==> src/rtl/serial_add_sub.sv <==
`default_nettype none
// ============================================================================
// Module      : serial_add_sub
// Description : Bit-serial WIDTH-bit two's-complement adder/subtractor.
//               One full-adder slice plus a carry flop, LSB first, one bit
//               per clock, behind a start/busy/done handshake.
// Revision    : 1.0 - initial release
// ============================================================================
module serial_add_sub #(
    parameter int WIDTH = 4
) (
    input  logic             clk,
    input  logic             reset,
    input  logic             start,
    input  logic             subtract,
    input  logic [WIDTH-1:0] a,
    input  logic [WIDTH-1:0] b,
    output logic             busy,
    output logic             done,
    output logic [WIDTH-1:0] result,
    output logic             carryout,
    output logic             overflow,
    output logic             zero
);

    localparam int            CW     = (WIDTH > 1) ? $clog2(WIDTH) : 1;
    localparam logic [CW-1:0] c_LAST = CW'(WIDTH - 1);

    localparam logic [1:0] c_IDLE = 2'd0;
    localparam logic [1:0] c_RUN  = 2'd1;
    localparam logic [1:0] c_DONE = 2'd2;

    logic [1:0]       r_state;
    logic [1:0]       w_next_state;

    logic [WIDTH-1:0] r_a;
    logic [WIDTH-1:0] r_b;          // already inverted for subtraction
    logic             r_c;
    logic [CW-1:0]    r_idx;
    logic [WIDTH-1:0] r_result;
    logic             r_cout;
    logic             r_ovf;
    logic             r_zero;

    logic             w_accept;
    logic             w_last;
    logic             w_abit;
    logic             w_bbit;
    logic             w_sum;
    logic             w_cnext;
    logic [WIDTH-1:0] w_result_next;

    // DONE accepts a new request just like IDLE; RUN ignores start.
    assign w_accept = start && (r_state != c_RUN);
    assign w_last   = (r_idx == c_LAST);

    // Single full-adder slice working on the current bit position.
    always_comb begin
        w_abit        = r_a[r_idx];
        w_bbit        = r_b[r_idx];
        w_sum         = w_abit ^ w_bbit ^ r_c;
        w_cnext       = (w_abit & w_bbit) | (w_abit & r_c) | (w_bbit & r_c);
        w_result_next = r_result;
        w_result_next[r_idx] = w_sum;
    end

    // State register.
    always_ff @(posedge clk) begin
        if (reset) begin
            r_state <= c_IDLE;
        end else begin
            r_state <= w_next_state;
        end
    end

    // Next-state logic: a request runs WIDTH bit steps, then one DONE cycle.
    always_comb begin
        w_next_state = r_state;
        case (r_state)
            c_IDLE:  w_next_state = start ? c_RUN : c_IDLE;
            c_RUN:   w_next_state = w_last ? c_DONE : c_RUN;
            c_DONE:  w_next_state = start ? c_RUN : c_IDLE;
            default: w_next_state = c_IDLE;
        endcase
    end

    // Handshake outputs decoded from the state.
    always_comb begin
        busy = 1'b0;
        done = 1'b0;
        case (r_state)
            c_RUN:   busy = 1'b1;
            c_DONE:  done = 1'b1;
            default: begin
                busy = 1'b0;
                done = 1'b0;
            end
        endcase
    end

    // Operand latch, serial datapath and flag capture on the MSB step.
    always_ff @(posedge clk) begin
        if (reset) begin
            r_a      <= '0;
            r_b      <= '0;
            r_c      <= 1'b0;
            r_idx    <= '0;
            r_result <= '0;
            r_cout   <= 1'b0;
            r_ovf    <= 1'b0;
            r_zero   <= 1'b0;
        end else if (w_accept) begin
            r_a      <= a;
            r_b      <= subtract ? ~b : b;
            r_c      <= subtract;           // +1 completes the two's complement
            r_idx    <= '0;
            r_result <= '0;
            r_cout   <= 1'b0;
            r_ovf    <= 1'b0;
            r_zero   <= 1'b0;
        end else if (r_state == c_RUN) begin
            r_result <= w_result_next;
            r_c      <= w_cnext;
            if (w_last) begin
                r_cout <= w_cnext;
                r_ovf  <= r_c ^ w_cnext;    // carry into MSB xor carry out
                r_zero <= (w_result_next == '0);
            end else begin
                r_idx  <= r_idx + 1'b1;     // parks at the MSB, never wraps
            end
        end
    end

    assign result   = r_result;
    assign carryout = r_cout;
    assign overflow = r_ovf;
    assign zero     = r_zero;

endmodule
`default_nettype wire
==> config.mk <==
export PLATFORM = asap7
export DESIGN_NAME = serial_add_sub
export DESIGN_NICKNAME = d
export VERILOG_FILES = /design/src/rtl/serial_add_sub.sv
export SDC_FILE = /design/constraint.sdc
export NUM_CORES = 1
export LEC_CHECK = 0
export ABC_AREA = 1
export BUFFER_PORTS_ARGS = -buffer_cell BUFx2_ASAP7_75t_R
export CORE_MARGIN = 1
export CORE_UTILIZATION = 50
export CORNER = WC
export CTS_BUF_LIST = BUFx2_ASAP7_75t_R BUFx4_ASAP7_75t_R BUFx8_ASAP7_75t_R
export CTS_CLUSTER_DIAMETER = 30
export DETAILED_ROUTE_END_ITERATION = 12
export PLACE_DENSITY = 0.86
export SYNTH_ARGS = -nofsm -noshare
export SYNTH_HDL_FRONTEND = slang
export SYNTH_SLANG_ARGS = --single-unit
==> constraint.sdc <==
# times in ps, capacitances in fF
create_clock -name clk -period 550 [get_ports clk]
set_input_delay 110 -clock clk [delete_from_list [all_inputs] [get_ports clk]]
set_output_delay 110 -clock clk [all_outputs]
set_load 5 [all_outputs]
==> results of run 1 <==
## final timing paths
check / slack, ps / from / endpoint / depth (start not counted)
worst max register to register: 21 / r_idx[1]$_SDFFE_PP0P_ / result[0]$_SDFFE_PP0P_ / 10
worst min register to register: 77 / overflow$_SDFFE_PP0P_ / overflow$_SDFFE_PP0P_ / 1
worst max-delay path: 21 / r_idx[1]$_SDFFE_PP0P_ / result[0]$_SDFFE_PP0P_ / 10
worst min-delay path: 68 / a[0] / r_a[0]$_SDFFE_PP0P_ / 2
## metal layers
metal  up-vias  part of all wire (%)  global-route usage, %
M7           -                     0                      0
M6           0                     0                      0
M5           0                   4.6                   2.89
M4           9                   9.7                   2.26
M3          39                    51                   12.2
M2         515                    35                   9.50
M1         424                     -                      -
## layout by cell type (no fill, tap or decap)
master and n:
INVx3_ASAP7_75t_R 1, AOI211x1_ASAP7_75t_R 3, BUFx2_ASAP7_75t_R 26, AND3x1_ASAP7_75t_R 5, OAI22x1_ASAP7_75t_R 1, NOR2x1_ASAP7_75t_R 14
FAx1_ASAP7_75t_R 1, NAND2x1_ASAP7_75t_R 6, AND2x4_ASAP7_75t_R 1, NAND3x1_ASAP7_75t_R 2, AO22x2_ASAP7_75t_R 7, AOI21x1_ASAP7_75t_R 5
NAND2x2_ASAP7_75t_R 2, NOR2x2_ASAP7_75t_R 1, INVx1_ASAP7_75t_R 21, OAI21x1_ASAP7_75t_R 5, AND2x2_ASAP7_75t_R 3, OA21x2_ASAP7_75t_R 1
INVx2_ASAP7_75t_R 3, DFFHQNx1_ASAP7_75t_R 20, AO21x1_ASAP7_75t_R 6, XOR2x2_ASAP7_75t_R 4, OR3x1_ASAP7_75t_R 1, AO22x1_ASAP7_75t_R 2
XNOR2x2_ASAP7_75t_R 1
## power by group
part           internal, µW  leakage [µW]  total (µW)  switching, µW
Sequential             35.9        0.0528        37.3           1.31
Clock                  4.43       0.00283        13.9           9.48
Combinational          7.04         0.153        16.2           9.04
Total                  47.4         0.208        67.4           19.8
## registers in the layout, summed over array words and instances, names as in the netlist
signal	flops
r_a	4
r_b	4
result	4
r_idx	2
r_state	2
carryout	1
overflow	1
r_c	1
zero	1
## metrics by stage
step                hold WS [ps]  power, µW  cells
detailed placement          79.1       55.1    179
finish                      67.9       67.4    182
global route                63.6       69.4    182
floorplan                   75.3       52.5    120
CTS                         66.7       67.8    182
global placement            77.4       54.7    179
## final cells by class
type	count	area share [%]
Clock buffer	3	1.20
Inverter	25	6.39
Multi-Input combinational cell	71	44.9
Sequential cell	20	31.9
Tap cell	40	6.39
Timing Repair Buffer	23	9.19
## cell families (layout without fill, tap and decap cells)
kind of cell | after synthesis | in the layout
flip-flops | 20 | 20
adder cells (fa/ha/maj) | 1 | 1
AND/OR/NAND/NOR | 35 | 35
buffers and inverters | 29 | 51
AO/OA/AOI/OAI | 30 | 30
XOR/XNOR | 5 | 5
## critical path, stage by stage, from the launching register on
cell,delay (ps)
DFFHQNx1_ASAP7_75t_R,123
INVx2_ASAP7_75t_R,32
NAND2x1_ASAP7_75t_R,39
NOR2x1_ASAP7_75t_R,24
OR3x1_ASAP7_75t_R,56
FAx1_ASAP7_75t_R,97
INVx1_ASAP7_75t_R,40
NAND3x1_ASAP7_75t_R,21
NAND2x1_ASAP7_75t_R,28
NOR2x1_ASAP7_75t_R,22
AOI211x1_ASAP7_75t_R,24
==> out/qor_table.md, run 1 <==
| Step | Parameter | Value |
| --- | --- | --- |
| detailed routing | Wire per inst | 1.30 µm |
| flow run | Number of max-capacitance violations reported | 0 |
| logic synthesis | Area leader, netlist | DFFHQNx1_ASAP7_75t_R |
| clock network | Count of H-tree levels built during CTS | 1 |
| sta | Maximum clock skew at final layout | 5.29 ps |
| placed design | Placement-stage worst setup slack | 26.2 ps |
| logic synthesis | Asr flop ratio synth | 0% |
| sta | Number of max-slew violations in the final report | 0 |
| sta | Number of endpoints failing setup at the final stage | 0 |
| logic synthesis | Synthesized-area fraction occupied by xor and xnor cells | 5.09% |
| logic synthesis | Most common cell in the synthesized netlist | INVx1_ASAP7_75t_R |
| die | Effective utilization at floorplan | 52.4% |
| run status | Run status | completed |
| logic synthesis | Simple-Gate Fraction of Synth Area | 21.9% |
| clock network | Post-CTS setup buffer count | 0 |
| logic synthesis | Summed instance area of the synthesized netlist | 15.7 µm² |
| sta | Worst slew margin relative to its limit | 57.1% |
| grt | Total routing resource utilization after global routing | 5.50% |
| pwr | Power per cell area | 3690 mW/mm² |
| die | Die Width | 7.61 µm |
| critical path | Startpoint-to-endpoint class of the critical path | reg -> reg |
| placed design | Routability cong. | 0.472 |
| clock network | Inserted Clock Buffers | 3 |
| die | Die height | 7.61 µm |
| clock network | CTS root buf | BUFx2_ASAP7_75t_R |
| clock network | Clock tree from TritonCTS | done |
| critical path | Nature of the critical path endpoint | flop |
| grt | Via count of the first global-routing pass | 1,022 |
| logic synthesis | Number of register bits inferred by synthesis | 20 |
| sta | Share of the cycle needed by the critical path after routing | 96.1% |
| detailed routing | Routed length on M4 | 23 µm |
| placed design | Placed cell areas | 18.0 µm² |
| detailed routing | Per-cell via count in the routed design | 5.42 |
| die | Top-level I/O count | 21 |
| pwr | LEAKAGE | 0.208 µW |
| die | Area of the die | 57.9 µm² |
| detailed routing | Total DRC errors in the routed layout | 0 |
| logic synthesis | Mean cell area of the mapped netlist | 0.131 µm² |
| logic synthesis | Synthesized-area fraction occupied by ao, oa, aoi and oai cells | 23.8% |
| clock network | PostCTS Resize Cnt | 0 |
| min path | Hold/Removal Path Class | in -> reg |
| final layout | Net count reported at finish | 157 |
| logic synthesis | Most used DFF post-synth | DFFHQNx1_ASAP7_75t_R |
| logic synthesis | Number of distinct library cell variants in the gate-level netlist after synthesis | 27 |
| placed design | Number of buffer cells added on primary ports | 20 |
| sta | Total count of hold-check failures in the final report | 0 |
| grt | Overflow after GRT | 0 |
| logic synthesis | Mapped Nets | 133 |
| clock network | Clock latency of the later-clocked register in the worst-skew pair | 67 ps |
| detailed routing | Post-route ant nets | 0 |
| detailed routing | Routed wire length | 237 µm |
| sta | Highest Clock Rate | 1890 MHz |
| critical path | Critical Path Start Type | flop |
| clock network | Max Root-Sink Buffers | 2 |
| critical path | Endpoint arrival time on the critical path | 574 ps |
| final layout | Ratio of cells with drive above 1 in the final layout | 35.2% |
| final layout | Combined area of the multi-input logic cells | 8.19 µm² |
| pwr | Worst IR Drop VDD | 2160 µV |
| die | Core area | 30.0 µm² |
| final layout | Antenna Diode Count | 0 |
| final layout | Core utilization of the finished layout | 60.8% |
| logic synthesis | Main combinational cell family by area after synthesis | compound AO/OA/AOI/OAI gates |
| logic synthesis | Count of synthesis-stage warnings from yosys | 1 |
| detailed routing | Wire length on M3 | 120 µm |
| final layout | Seq. cell area | 5.83 µm² |
| sta | Final worst setup slack | 21.5 ps |
| logic synthesis | Ranking of synthesized cells by instance count | INVx1_ASAP7_75t_R, DFFHQNx1_ASAP7_75t_R, NOR2x1_ASAP7_75t_R |
| final layout | Filler cell count | 181 |
| final layout | Area growth from synthesis to layout | 15.9% |
| sta | Total Neg Setup Slack | 0 ps |
| sta | Unrepaired setup endpoints after global routing | no |
| clock network | Clock input transition at the sequential cells of the worst setup and hold paths | 49 ps |
| logic synthesis | Synthesized-area fraction occupied by adder cells | 1.30% |
| detailed routing | Drt pass-1 iters | 2 |
| critical path | Data required time at the worst endpoint | 595 ps |
| logic synthesis | Top-area cell type share of the netlist area | 37.0% |
| die | Row Count | 20 |
| detailed routing | Total vias in the final route | 987 |
| placed design | Sum of net half-perimeters after detailed placement | 206 µm |
| detailed routing | Wire length the detailed router placed on M2 | 82 µm |
| logic synthesis | Post-synthesis instance total | 120 |
| clock network | CTS sink count | 20 |
| logic synthesis | Cells taking the most area after synthesis | DFFHQNx1_ASAP7_75t_R, NOR2x1_ASAP7_75t_R, AO22x2_ASAP7_75t_R |
| sta | Pin slew with the least headroom to its limit | 137 ps |
| critical path | Maximum fanout encountered on the critical timing path | 6 |
| logic synthesis | Post-synthesis sequential area ratio | 37.0% |
| clock network | Cts hold-fix bufs | 0 |
| sta | Final critical path time including I/O delays and setup | 529 ps |
| final layout | Final std cell area, no fill | 18.3 µm² |
| grt | Largest net degree at the start of global routing | 14 |
| grt | Wire length of the first global-routing pass | 408 µm |
| detailed routing | Drt first-iter violations | 5 |
(Power assumes the default switching activity.)
==> inputs of run 2 (changes only) <==
--- a/config.mk
+++ b/config.mk
@@ -14,6 +14,7 @@
 export CTS_CLUSTER_DIAMETER = 30
 export DETAILED_ROUTE_END_ITERATION = 12
 export PLACE_DENSITY = 0.86
+export REMOVE_ABC_BUFFERS = 1
 export SYNTH_ARGS = -nofsm -noshare
 export SYNTH_HDL_FRONTEND = slang
 export SYNTH_SLANG_ARGS = --single-unit
==> run 2 against run 1 <==
Setup slack improved by 5.1 ps. Register-to-register slack improved by 5 ps. Sequential share of layout area increased by 0.054 points. Count of clock-buffer cells in the layout unchanged. Sequential power about the same. Core utilization about the same. Sequential cell count unchanged. Wire length decreased by 0.84%. Critical path depth unchanged. First-iteration DRC count increased to 5.0 times the previous value. Worst hold slack improved by 1.2 ps. Largest cell class unchanged.
==> out/qor_table.md, run 2 (same netlist as run 1, synthesis figures left out) <==
| Step | Parameter | Value |
| --- | --- | --- |
| sta | Pin slew with the least headroom to its limit | 131 ps |
| clock network | CTS root buf | BUFx2_ASAP7_75t_R |
| detailed routing | Post-route ant nets | 0 |
| critical path | Endpoint arrival time on the critical path | 575 ps |
| sta | Number of endpoints failing setup at the final stage | 0 |
| critical path | Nature of the critical path endpoint | flop |
| sta | Unrepaired setup endpoints after global routing | no |
| pwr | Switching power as a share of total power | 29.4% |
| critical path | Critical-path cell list | INVx2, NAND2x1, NOR2x1, OR3x1, FAx1, INVx1, NAND3x1, NAND2x1, NOR2x1, AOI211x1 |
| final layout | Antenna Diode Count | 0 |
| detailed routing | Per-cell via count in the routed design | 5.59 |
| pwr | Combinational fraction of design power | 23.8% |
| clock network | Count of H-tree levels built during CTS | 1 |
| critical path | Critical Path Start Type | flop |
| grt | Wire length of the first global-routing pass | 414 µm |
| clock network | Clock latency of the later-clocked register in the worst-skew pair | 68 ps |
| final layout | Core utilization of the finished layout | 60.8% |
| pwr | Net Switching | 19.9 µW |
| sta | Final critical path time including I/O delays and setup | 523 ps |
| placed design | Sum of net half-perimeters after detailed placement | 198 µm |
| sta | Total count of hold-check failures in the final report | 0 |
| flow run | Number of max-capacitance violations reported | 0 |
| detailed routing | Routed wire length | 235 µm |
| critical path | Cell family with most CP delay | simple AND/OR/NAND/NOR gates |
| die | Die Width | 7.61 µm |
| final layout | Commonest non-fill, non-tap cell in the layout | BUFx2_ASAP7_75t_R |
| min path | Hold/Removal Path Class | in -> reg |
| sta | Share of the cycle needed by the critical path after routing | 95.2% |
| sta | Hold slack | 69.1 ps |
| detailed routing | Wire length on M3 | 109 µm |
| grt | Largest net degree at the start of global routing | 14 |
| clock network | Clock tree from TritonCTS | done |
| final layout | Ratio of cells with drive above 1 in the final layout | 35.9% |
| pwr | Register share of total power | 55.4% |
| clock network | Max Root-Sink Buffers | 2 |
| detailed routing | Wire per inst | 1.29 µm |
| pwr | Power Internal | 47.4 µW |
| die | Row Count | 20 |
| final layout | Final cell count without fillers | 182 |
| die | Core area | 30.0 µm² |
| detailed routing | Total DRC errors in the routed layout | 0 |
| pwr | Power, Total | 67.5 µW |
| final layout | Filler cell count | 161 |
| sta | Maximum clock skew at final layout | 7.17 ps |
| die | Die height | 7.61 µm |
| critical path | Data required time at the worst endpoint | 601 ps |
| clock network | Post-CTS setup buffer count | 0 |
| critical path | Worst stage delay on the critical path | 125 ps |
| sta | Final worst setup slack | 26.6 ps |
| grt | Total routing resource utilization after global routing | 5.42% |
| critical path | Maximum fanout encountered on the critical timing path | 6 |
| pwr | Power per cell area | 3700 mW/mm² |
| pwr | Clock Power Share | 20.9% |
| placed design | Placement-stage worst setup slack | 27.1 ps |
| sta | Highest Clock Rate | 1910 MHz |
| detailed routing | Total vias in the final route | 1,017 |
| placed design | Number of buffer cells added on primary ports | 20 |
| detailed routing | Drt pass-1 iters | 2 |
| clock network | Cts hold-fix bufs | 0 |
| sta | Worst slew margin relative to its limit | 59.0% |
| critical path | Highest-delay cell along the critical path | DFFHQNx1_ASAP7_75t_R |
| die | Area of the die | 57.9 µm² |
| placed design | Count of placed standard cells including taps | 179 |
| pwr | LEAKAGE | 0.209 µW |
| final layout | Net count reported at finish | 157 |
| final layout | Area growth from synthesis to layout | 16.0% |
| grt | Overflow after GRT | 0 |
| clock network | CTS sink count | 20 |
| die | Effective utilization at floorplan | 52.4% |
| critical path | Buffers plus inverters on the worst setup path | 2 |
| detailed routing | Wire length the detailed router placed on M2 | 88 µm |
| sta | Number of max-slew violations in the final report | 0 |
| pwr | Worst IR Drop VDD | 3100 µV |
| grt | Via count of the first global-routing pass | 949 |
| detailed routing | Drt first-iter violations | 25 |
| die | Top-level I/O count | 21 |
| clock network | Inserted Clock Buffers | 3 |
| critical path | Startpoint-to-endpoint class of the critical path | reg -> reg |
| detailed routing | Routed length on M4 | 28 µm |
| clock network | Clock input transition at the sequential cells of the worst setup and hold paths | 52 ps |
| placed design | Routability cong. | 0.471 |
| final layout | Highest-count cells in the layout ignoring fill and taps | BUFx2_ASAP7_75t_R, INVx1_ASAP7_75t_R, DFFHQNx1_ASAP7_75t_R |
| run status | Run status | completed |
-- run 2: cell count changes in the layout (fill, tap and decap cells not counted) --
cell,previous run,this run
DFFHQNx1_ASAP7_75t_R,20,19
DFFHQNx2_ASAP7_75t_R,0,1
-- run 2: power groups by stage --
stage          Combinational, µW  Sequential, µW  Clock [µW]
6_report                    16.0            37.4        14.1
5_1_grt                     16.9            37.5        15.0
4_1_cts                     16.1            37.4        14.0
3_5_place_dp                16.1            38.8           0
3_3_place_gp                15.9            38.8           0
2_1_floorplan               12.6            38.8           0
-- run 2: repair_timing --
action | in CTS | in global routing
setup endpoints to repair | 0 | 2
resized for setup | 0 | 1
hold endpoints to repair | 0 | 0
-- run 2: worst paths after layout --
kind | from | end | slack, ps | cells past startpoint
max | r_idx[1]$_SDFFE_PP0P_ | result[0]$_SDFFE_PP0P_ | 27 | 10
min | a[1] | r_a[1]$_SDFFE_PP0P_ | 69 | 2
max reg2reg | r_idx[1]$_SDFFE_PP0P_ | result[0]$_SDFFE_PP0P_ | 27 | 10
min reg2reg | overflow$_SDFFE_PP0P_ | overflow$_SDFFE_PP0P_ | 78 | 1
-- run 2: final cells by class --
type	count	area, µm²	share of cell area (%)
clock buffers	3	0.219	1.20
inverters	25	1.17	6.38
multi-input cells	71	8.19	44.9
flip-flops and latches	20	5.85	32.0
well taps	40	1.17	6.38
repair buffers	23	1.68	9.18
-- run 2: metrics by stage --
| step | setup TNS [ps] | instance area [µm²] |
|---|---|---|
| CTS | 0 | 18.3 |
| detailed placement | 0 | 18.0 |
| floorplan | -81.6 | 15.2 |
| global placement | 0 | 18.0 |
| global route | 0 | 18.3 |
| finish | 0 | 18.3 |
-- run 2: per-layer routing --
metal / up-vias / part of all wire [%] / global-route usage, %
M2: 525 / 37 / 12.2
M1: 424 / - / -
M4: 11 / 12 / 2.69
M7: - / 0 / 0
M6: 0 / 0 / 0
M5: 0 / 3.4 / 1.88
M3: 57 / 46 / 10.0
==> inputs of run 3 (changes only) <==
--- a/config.mk
+++ b/config.mk
@@ -13,6 +13,7 @@
 export CTS_BUF_LIST = BUFx2_ASAP7_75t_R BUFx4_ASAP7_75t_R BUFx8_ASAP7_75t_R
 export CTS_CLUSTER_DIAMETER = 30
 export DETAILED_ROUTE_END_ITERATION = 12
+export MAX_ROUTING_LAYER = M5
 export PLACE_DENSITY = 0.86
 export REMOVE_ABC_BUFFERS = 1
 export SYNTH_ARGS = -nofsm -noshare
==> constraint.sdc (replaced) <==
# times in ps, capacitances in fF
create_clock -name clk -period 550 [get_ports clk]
set_input_delay 110 -clock clk [delete_from_list [all_inputs] [get_ports clk]]
set_output_delay 110 -clock clk [all_outputs]
set_load 1 [all_outputs]
==> run 3 against run 2 <==
Total power fell by 0.49%. Maximum frequency fell by 0.15%. First-iteration DRC count fell by 24%. Clock power barely moved. Combinational power barely moved. Sequential cell count did not move. Via count fell by 0.49%. Worst hold slack improved by 0.15 ps. Wire length rose by 9.4%. Global-route usage rose by 2.3 points. Critical endpoint unchanged. Largest cell class unchanged. Highest routed layer unchanged.
==> out/qor_table.md, run 3 (same netlist as run 1, synthesis figures left out) <==
| Step | Parameter | Value |
| --- | --- | --- |
| die | Row Count | 20 |
| detailed routing | Total DRC errors in the routed layout | 0 |
| detailed routing | Drt first-iter violations | 19 |
| final layout | Net count reported at finish | 158 |
| pwr | Net Switching | 19.5 µW |
| run status | Run status | completed |
| clock network | Inserted Clock Buffers | 3 |
| die | Top-level I/O count | 21 |
| critical path | Maximum fanout encountered on the critical timing path | 7 |
| critical path | Nature of the critical path endpoint | flop |
| sta | Number of max-slew violations in the final report | 0 |
| pwr | Clock Power Share | 20.9% |
| clock network | Max Root-Sink Buffers | 2 |
| die | Area of the die | 57.9 µm² |
| pwr | Combinational fraction of design power | 23.5% |
| detailed routing | Wire length the detailed router placed on M2 | 94 µm |
| detailed routing | Wire length on M3 | 134 µm |
| critical path | Capturing element of the worst setup path | result[0]$_SDFFE_PP0P_ |
| sta | Maximum clock skew at final layout | 7.16 ps |
| final layout | Highest-count cells in the layout ignoring fill and taps | BUFx2_ASAP7_75t_R, INVx1_ASAP7_75t_R, DFFHQNx1_ASAP7_75t_R |
| sta | Share of the cycle needed by the critical path after routing | 95.3% |
| die | Core area | 30.0 µm² |
| min path | Min-Delay Path Depth | 2 |
| pwr | Power Internal | 47.5 µW |
| die | Die height | 7.61 µm |
| pwr | LEAKAGE | 0.213 µW |
| detailed routing | Per-cell via count in the routed design | 5.53 |
| pwr | Switching power as a share of total power | 29.0% |
| die | Effective utilization at floorplan | 52.4% |
| critical path | Startpoint-to-endpoint class of the critical path | reg -> reg |
| flow run | Number of max-capacitance violations reported | 0 |
| detailed routing | Post-route ant nets | 0 |
| pwr | Power per cell area | 3650 mW/mm² |
| sta | Unrepaired setup endpoints after global routing | no |
| critical path | Data required time at the worst endpoint | 601 ps |
| grt | Via count of the first global-routing pass | 1,057 |
| placed design | Count of placed standard cells including taps | 179 |
| critical path | Endpoint arrival time on the critical path | 575 ps |
| sta | Number of endpoints failing setup at the final stage | 0 |
| pwr | Worst IR Drop VDD | 2400 µV |
| sta | Hold slack | 69.3 ps |
| detailed routing | Wire per inst | 1.40 µm |
| detailed routing | Routed length on M4 | 19 µm |
| critical path | Critical Path Start Type | flop |
| sta | Highest Clock Rate | 1910 MHz |
| min path | Hold/Removal Path Class | in -> reg |
| sta | Pin slew with the least headroom to its limit | 143 ps |
| clock network | CTS sink count | 20 |
| sta | Worst slew margin relative to its limit | 55.4% |
| sta | Final critical path time including I/O delays and setup | 524 ps |
| sta | Total count of hold-check failures in the final report | 0 |
| pwr | Register share of total power | 55.6% |
| clock network | CTS root buf | BUFx2_ASAP7_75t_R |
| die | Die Width | 7.61 µm |
| final layout | Final cell count without fillers | 183 |
| clock network | Clock tree from TritonCTS | done |
| grt | Wire length of the first global-routing pass | 449 µm |
| detailed routing | Drt pass-1 iters | 2 |
| detailed routing | Routed wire length | 257 µm |
| detailed routing | Total vias in the final route | 1,012 |
| placed design | Routability cong. | 0.516 |
| final layout | Antenna Diode Count | 0 |
| critical path | Launch instance of the worst register-to-register path | r_idx[0]$_SDFFE_PP0P_ |
| critical path | Launching instance or port of the critical path | r_idx[0]$_SDFFE_PP0P_ |
| min path | HP Start | a[1] |
| grt | Total routing resource utilization after global routing | 7.72% |
| clock network | Count of H-tree levels built during CTS | 1 |
| critical path | Reg-to-reg critical path endpoint | result[0]$_SDFFE_PP0P_ |
| clock network | Clock latency of the later-clocked register in the worst-skew pair | 68 ps |
| final layout | Commonest non-fill, non-tap cell in the layout | BUFx2_ASAP7_75t_R |
| grt | Overflow after GRT | 0 |
| critical path | Setup slack, reg-to-reg | 26 ps |
| placed design | Sum of net half-perimeters after detailed placement | 213 µm |
| clock network | Cts hold-fix bufs | 0 |
| clock network | Clock input transition at the sequential cells of the worst setup and hold paths | 52 ps |
| critical path | Worst reg2reg path depth | 9 |
| grt | Largest net degree at the start of global routing | 14 |
| final layout | Area growth from synthesis to layout | 16.9% |
| placed design | Number of buffer cells added on primary ports | 20 |
| final layout | Ratio of cells with drive above 1 in the final layout | 36.4% |
[run 3: cell count changes in the layout (fill, tap and decap cells not counted), sizes merged]
cell	delta
BUF	+1
[run 3: cell type report]
cell class / count / area, µm²
inverters: 25 / 1.17
well taps: 40 / 1.17
multi-input cells: 71 / 8.19
clock buffers: 3 / 0.219
repair buffers: 24 / 1.82
fillers: 167 / 11.6
flip-flops and latches: 20 / 5.85
[run 3: worst max-delay path, stage by stage (launching register included)]
cell and delay (ps):
DFFHQNx2_ASAP7_75t_R 128, AND2x2_ASAP7_75t_R 47, AO22x1_ASAP7_75t_R 40, OR3x1_ASAP7_75t_R 53, FAx1_ASAP7_75t_R 98, INVx1_ASAP7_75t_R 42, NAND3x1_ASAP7_75t_R 22, NAND2x1_ASAP7_75t_R 28
NOR2x1_ASAP7_75t_R 23, AOI211x1_ASAP7_75t_R 25
[run 3: per-stage QoR]
stage          setup TNS (ps)  cell area, µm²  utilization [%]  total power [µW]  setup slack [ps]
2_1_floorplan           -81.6            15.2                -              50.8             -46.4
3_3_place_gp                0            18.0             60.0              54.1              33.6
3_5_place_dp                0            18.0             60.0              54.5              16.1
4_1_cts                     0            18.3             60.8              67.2              11.5
5_1_grt                     0            18.4             61.3              69.7              7.70
6_report                    0            18.4             61.3              67.2              25.9
[run 3: power groups by stage]
stage	clock network (µW)	registers (µW)	logic, µW
final	14.0	37.3	15.8
after global routing	15.6	37.5	16.6
after CTS	14.1	37.4	15.8
after detailed placement	0	38.8	15.7
after global placement	0	38.8	15.3
after floorplan	0	38.8	12.0
[run 3: routing by layer]
layer  share of wire (%)  global-route usage (%)  vias up
M5                   3.1                    1.66        0
M7                     0                       -        -
M3                    52                    12.7       41
M1                     -                       -      426
M6                     0                       -        0
M4                   7.4                    2.19       11
M2                    37                    12.3      534
[run 3: what timing repair did]
action                     CTS  global route
setup endpoints to repair    0             3
resized for setup            0             1
setup buffers                0             1
[run 3: worst min-delay path by stage]
stage,end,slack (ps)
CTS,r_a[1]$_SDFFE_PP0P_,69
detailed placement,overflow$_SDFFE_PP0P_,80
floorplan,overflow$_SDFFE_PP0P_,75
global placement,overflow$_SDFFE_PP0P_,78
global route,r_a[2]$_SDFFE_PP0P_,62
finish,r_a[1]$_SDFFE_PP0P_,69
